--- config.mk ---
export PLATFORM = ihp-sg13g2
export DESIGN_NAME = alu_arbiter
export DESIGN_NICKNAME = d
export VERILOG_FILES = /design/src/rtl/alu_arbiter.sv
export SDC_FILE = /design/constraint.sdc
export NUM_CORES = 1
export LEC_CHECK = 0
export BUFFER_PORTS_ARGS = -buffer_cell sg13g2_buf_2
export CORE_MARGIN = 20
export CORE_UTILIZATION = 42
export CTS_BUF_LIST = sg13g2_buf_16
export DETAILED_ROUTE_END_ITERATION = 10
export PLACE_DENSITY_LB_ADDON = 0.1
export SLEW_MARGIN = 20
export SYNTH_ARGS = -nofsm -noshare
export SYNTH_HDL_FRONTEND = slang
export SYNTH_SLANG_ARGS = --single-unit
--- constraint.sdc ---
create_clock -name clk -period 1 [get_ports clk]
set_input_delay 0.2 -clock clk [delete_from_list [all_inputs] [get_ports clk]]
set_output_delay 0.2 -clock clk [all_outputs]
set_load 0.05 [all_outputs]
--- src/rtl/alu_arbiter.sv ---
// -----------------------------------------------------------------------------
// alu_arbiter
//
// Shares one external RV32I ALU between two requesters (port 0: execute stage,
// port 1: branch/address-generation unit). A round-robin arbiter loads a
// two-stage pipeline:
//   issue register    -> drives the ALU operands and op bundle
//   response register -> captures the ALU result and the requester id
// Both sides use valid/ready handshakes with full backpressure. The block
// holds at most two operations (one per stage).
//
// Ports
//   clk, rst            clock, synchronous active-high reset
//   flush               synchronous discard of all in-flight operations
//   req_valid/req_ready per-requester handshake (req_ready is combinational)
//   req{0,1}_a/_b/_op   per-requester operands and op bundle
//   alu_a/alu_b/alu_op  registered ALU inputs
//   alu_y               combinational ALU result
//   rsp_valid/rsp_ready result handshake
//   rsp_data/rsp_id     registered result and issuing requester
//   busy                any operation in flight
// -----------------------------------------------------------------------------
module alu_arbiter #(
    parameter int XLEN = 32,
    parameter int OPW  = 17
) (
    input  logic            clk,
    input  logic            rst,
    input  logic            flush,
    input  logic [1:0]      req_valid,
    output logic [1:0]      req_ready,
    input  logic [XLEN-1:0] req0_a,
    input  logic [XLEN-1:0] req0_b,
    input  logic [OPW-1:0]  req0_op,
    input  logic [XLEN-1:0] req1_a,
    input  logic [XLEN-1:0] req1_b,
    input  logic [OPW-1:0]  req1_op,
    output logic [XLEN-1:0] alu_a,
    output logic [XLEN-1:0] alu_b,
    output logic [OPW-1:0]  alu_op,
    input  logic [XLEN-1:0] alu_y,
    output logic            rsp_valid,
    input  logic            rsp_ready,
    output logic [XLEN-1:0] rsp_data,
    output logic            rsp_id,
    output logic            busy
);

    // Pipeline state
    logic            iss_valid_q, iss_valid_d;
    logic            iss_id_q, iss_id_d;
    logic [XLEN-1:0] alu_a_q, alu_a_d;
    logic [XLEN-1:0] alu_b_q, alu_b_d;
    logic [OPW-1:0]  alu_op_q, alu_op_d;
    logic            rsp_valid_q, rsp_valid_d;
    logic [XLEN-1:0] rsp_data_q, rsp_data_d;
    logic            rsp_id_q, rsp_id_d;
    logic            last_grant_q, last_grant_d;

    // Requester payloads gathered into arrays so the grant index selects them
    logic [XLEN-1:0] req_a  [2];
    logic [XLEN-1:0] req_b  [2];
    logic [OPW-1:0]  req_op [2];

    assign req_a[0]  = req0_a;
    assign req_b[0]  = req0_b;
    assign req_op[0] = req0_op;
    assign req_a[1]  = req1_a;
    assign req_b[1]  = req1_b;
    assign req_op[1] = req1_op;

    logic       rsp_free;
    logic       iss_adv;
    logic       iss_free;
    logic [1:0] grant;
    logic       grant_id;
    logic       accept;

    // The response slot can take new data if empty or draining this cycle;
    // the issue slot can take new data if empty or moving forward this cycle.
    assign rsp_free = ~rsp_valid_q | rsp_ready;
    assign iss_adv  = iss_valid_q & rsp_free;
    assign iss_free = ~iss_valid_q | iss_adv;

    // Round-robin: on contention the requester that did not win last time goes.
    always_comb begin
        grant = 2'b00;
        case (req_valid)
            2'b01:   grant = 2'b01;
            2'b10:   grant = 2'b10;
            2'b11:   grant = last_grant_q ? 2'b01 : 2'b10;
            default: grant = 2'b00;
        endcase
    end

    assign grant_id = grant[1];

    generate
        for (genvar gi = 0; gi < 2; gi++) begin : g_ready
            assign req_ready[gi] = grant[gi] & iss_free & ~flush;
        end
    endgenerate

    assign accept = |(req_valid & req_ready);

    always_comb begin
        iss_valid_d  = iss_valid_q;
        iss_id_d     = iss_id_q;
        alu_a_d      = alu_a_q;
        alu_b_d      = alu_b_q;
        alu_op_d     = alu_op_q;
        rsp_valid_d  = rsp_valid_q;
        rsp_data_d   = rsp_data_q;
        rsp_id_d     = rsp_id_q;
        last_grant_d = last_grant_q;

        if (flush) begin
            // Datapath and arbitration history are left untouched.
            iss_valid_d = 1'b0;
            rsp_valid_d = 1'b0;
        end else begin
            // Response stage: refill wins over drain so a simultaneous
            // consume-and-refill keeps rsp_valid high with fresh data.
            if (iss_adv) begin
                rsp_data_d  = alu_y;
                rsp_id_d    = iss_id_q;
                rsp_valid_d = 1'b1;
            end else if (rsp_valid_q & rsp_ready) begin
                rsp_valid_d = 1'b0;
            end

            // Issue stage
            if (accept) begin
                alu_a_d      = req_a[grant_id];
                alu_b_d      = req_b[grant_id];
                alu_op_d     = req_op[grant_id];
                iss_id_d     = grant_id;
                iss_valid_d  = 1'b1;
                last_grant_d = grant_id;
            end else if (iss_adv) begin
                iss_valid_d = 1'b0;
            end
        end
    end

    always_ff @(posedge clk) begin
        if (rst) begin
            iss_valid_q  <= 1'b0;
            iss_id_q     <= 1'b0;
            alu_a_q      <= '0;
            alu_b_q      <= '0;
            alu_op_q     <= '0;
            rsp_valid_q  <= 1'b0;
            rsp_data_q   <= '0;
            rsp_id_q     <= 1'b0;
            last_grant_q <= 1'b1;   // requester 0 wins the first contention
        end else begin
            iss_valid_q  <= iss_valid_d;
            iss_id_q     <= iss_id_d;
            alu_a_q      <= alu_a_d;
            alu_b_q      <= alu_b_d;
            alu_op_q     <= alu_op_d;
            rsp_valid_q  <= rsp_valid_d;
            rsp_data_q   <= rsp_data_d;
            rsp_id_q     <= rsp_id_d;
            last_grant_q <= last_grant_d;
        end
    end

    assign alu_a     = alu_a_q;
    assign alu_b     = alu_b_q;
    assign alu_op    = alu_op_q;
    assign rsp_valid = rsp_valid_q;
    assign rsp_data  = rsp_data_q;
    assign rsp_id    = rsp_id_q;
    assign busy      = iss_valid_q | rsp_valid_q;

endmodule

==> run_results.csv <==
group,metric,value,unit
sta,fanout_violations,1,
status,outcome,"finished with violations",
synth,synthCells,628,
worst_setup_path,crit_path_cell_trace,"nand3b_1, buf_2, and2_1, and2_2, buf_8",
floorplan,nWellTaps,0,
worst_setup_path,startpoint_type,"flop",
finish,layout_commonest_cell,"buf_2",
floorplan,num_rows,43,
synth,yosys_warnings,1,
finish,area_growth_syn_to_layout,59.3,%
worst_setup_path,critPathMaxFanout,3,
sta,fin_skew,0.00446,ns
synth,ys_ff_latch,118,
status,failed_checks,"fanout limit, setup timing",
floorplan,fp.dieW,208,um
sta,setup_viol,79,
finish,final_cell_mix,"336 x buf_2, 163 x a21oi_2, 147 x nand2_1, 118 x tiehi, 116 x dfrbpq_1",
routing,drt_iter0_markers,172,
global_route,antenna_found_initial,0,
place,dp_slack,-0.138,ns
global_route,grt-ovfl-total,0,
routing,vias_per_cell,5.08,
sta,period_share,116,%
sta,period_needed,1.16,ns
finish,fin_nets,1381,
sta,setup_slack,-0.160,ns
sta,rsz0062_at_grt,"yes",
synth,synth_area_per_cell,18.9,um^2
power_and_ir_drop,finalPower,0.0185,W
routing,vias,6044,
worst_setup_path,cp-end-kind,"primary output",
routing,postRouteAntennaNets,0,
clock_network,cts_made_buffers,49,
clock_network,cts.sinks,118,
power_and_ir_drop,p_per_area,979,nW/um^2
worst_setup_path,critical_path_class,"reg2out",
worst_setup_path,worstPathArrival,0.96,ns
min_path,hold_path.class,"in2reg",
floorplan,pin_count,318,
routing,route.metal3.wl,15.5,mm
finish,diodes,0,
clock_network,htreeDepth,5,
floorplan,die_y,208,um
power_and_ir_drop,leakage,716,nW
worst_setup_path,cp.buffers_inverters,2,
worst_setup_path,critPathRequiredTime,0.80,ns
global_route,grt_use_total,9.91,%
clock_network,cts-root-buf,"buf_16",
sta,timing.hold.ws,0.0867,ns
routing,wl_metal2,16.8,mm
worst_setup_path,cpLargestDelayFamily,"simple AND/OR/NAND/NOR gates",
finish,drive_above_1_share,53.2,%
sta,fin_setup_tns,-5.30,ns
global_route,grt_pass1_wl,47.0,mm
clock_network,clockBufferDepth,3,
worst_setup_path,cpPeakStageDelay,0.18,ns
place,port_buffers,317,
place,place_hpwl,26.3,mm
floorplan,dieArea,43200,um^2
routing,route.detailed.drc,0,
global_route,grt_max_degree,17,
floorplan,start_util,43.5,%
floorplan,coreArea,27200,um^2
place,place_congestion,0.608,
sta,slew_violations,0,
synth,synth.distinct_cells,24,
sta,tightest_slew,0.191,ns
routing,routed-wl-metal4,525,um
sta,relSlewSlack,92.4,%
clock_network,clk_latency,0.28,ns
routing,post_drt_wl_per_cell,27.6,um
synth,synthesis.area,11800,um^2
routing,dr.pass1.iters,4,
global_route,grt_pass1_vias,6539,
sta,timing.fmax,0.862,GHz
sta,finalHoldViolCount,0,
routing,wirelength,32.8,mm
clock_network,cts_tree,"built",
synth,ys_seq_area_share,48.8,%
clock_network,clkSlewWorstSetupHoldPaths,0.02,ns
power_and_ir_drop,ir_drop,19.2,mV
flow_run,drv_cap,0,
worst_setup_path,slowest_stage,"dfrbpq_1",
==> where the power goes <==
part / switching, W / internal, W
sequential: 0.000105 / 0.00676
clock: 0.00228 / 0.00711
combinational: 0.00129 / 0.000932
total: 0.00368 / 0.0148
==> per-layer routing <==
| layer | track usage [%] | part of all wire [%] |
|---|---|---|
| Metal2 | 23.3 | 51 |
| Metal4 | 0.0727 | 1.6 |
| Metal3 | 16.9 | 47 |
| Metal5 | 0 | 0.018 |
==> synthesized netlist by cell type (all sizes together) <==
library cell / number / area [um^2]
nand3b: 2 / 25.4
a22oi: 2 / 21.7
or2: 2 / 20.0
a21oi: 196 / 2650
nand3: 3 / 27.2
and2: 3 / 27.2
o21ai: 82 / 744
nor2: 3 / 21.8
inv: 3 / 29.0
and3: 2 / 25.4
nand2: 150 / 1090
dfrbpq: 118 / 5780
buf: 59 / 1350
nand2b: 1 / 14.5
tiehi: 1 / 7.26
nor2b: 1 / 9.07
==> sequential cells by signal, indices dropped and copies added, names as in the netlist <==
signal        cells
alu_a            32
iss_id_q          1
alu_b            32
last_grant_q      1
iss_valid_q       1
rsp_data         32
rsp_id            1
alu_op           17
rsp_valid         1
==> tightest hold or removal path: stages <==
cell and delay [ns]:
buf_2 0.06, nand2_1 0.03, a21oi_1 0.05
==> kinds of logic after synthesis <==
group,Yosys count,synth area share (%)
compound gates,280,28.8
flops,118,48.8
simple gates,167,10.6
other cells,1,0.0613
buf+inv,62,11.6
==> layout make-up <==
| cell class | count | area (um^2) |
|---|---|---|
| clock buffers | 49 | 2220 |
| clock inverters | 11 | 59.9 |
| fillers | 1285 | 8360 |
| inverters | 3 | 29.0 |
| multi-input cells | 447 | 4710 |
| flip-flops and latches | 118 | 5780 |
| tie cells | 118 | 856 |
| repair buffers | 444 | 5200 |
==> stage by stage <==
step / util (%) / instances / cell area (um^2)
5_1_grt: 69.3 / 1190 / 18900
3_3_place_gp: 58.0 / 1115 / 15800
2_1_floorplan: - / 745 / 12700
3_5_place_dp: 58.0 / 1115 / 15800
6_report: 69.3 / 1190 / 18900
4_1_cts: 67.2 / 1181 / 18300
==> repair_timing <==
| action | in CTS | in global routing |
|---|---|---|
| pin swaps | 11 | 18 |
| gates resized for setup | 24 | 57 |
| gates cloned | 0 | 0 |
| endpoints found under the setup margin | 21 | 108 |
| setup buffers | 38 | 10 |
| hold buffers | 0 | 0 |
==> path summary, 6_finish.rpt <==
| kind | slack, ns | depth (start not counted) | start | end |
|---|---|---|---|---|
| worst max register to register | -0.10 | 8 | iss_valid_q$_SDFFE_PP0P_ | alu_a[10]$_SDFFE_PP0P_ |
| worst min-delay path | 0.09 | 3 | alu_y[13] | rsp_data[13]$_SDFFE_PP0P_ |
| worst min register to register | 0.29 | 2 | iss_id_q$_SDFFE_PP0P_ | rsp_id$_SDFFE_PP0P_ |
| worst max-delay path | -0.16 | 5 | iss_valid_q$_SDFFE_PP0P_ | req_ready[1] |
Note: power is estimated with default switching activity, not from simulation.
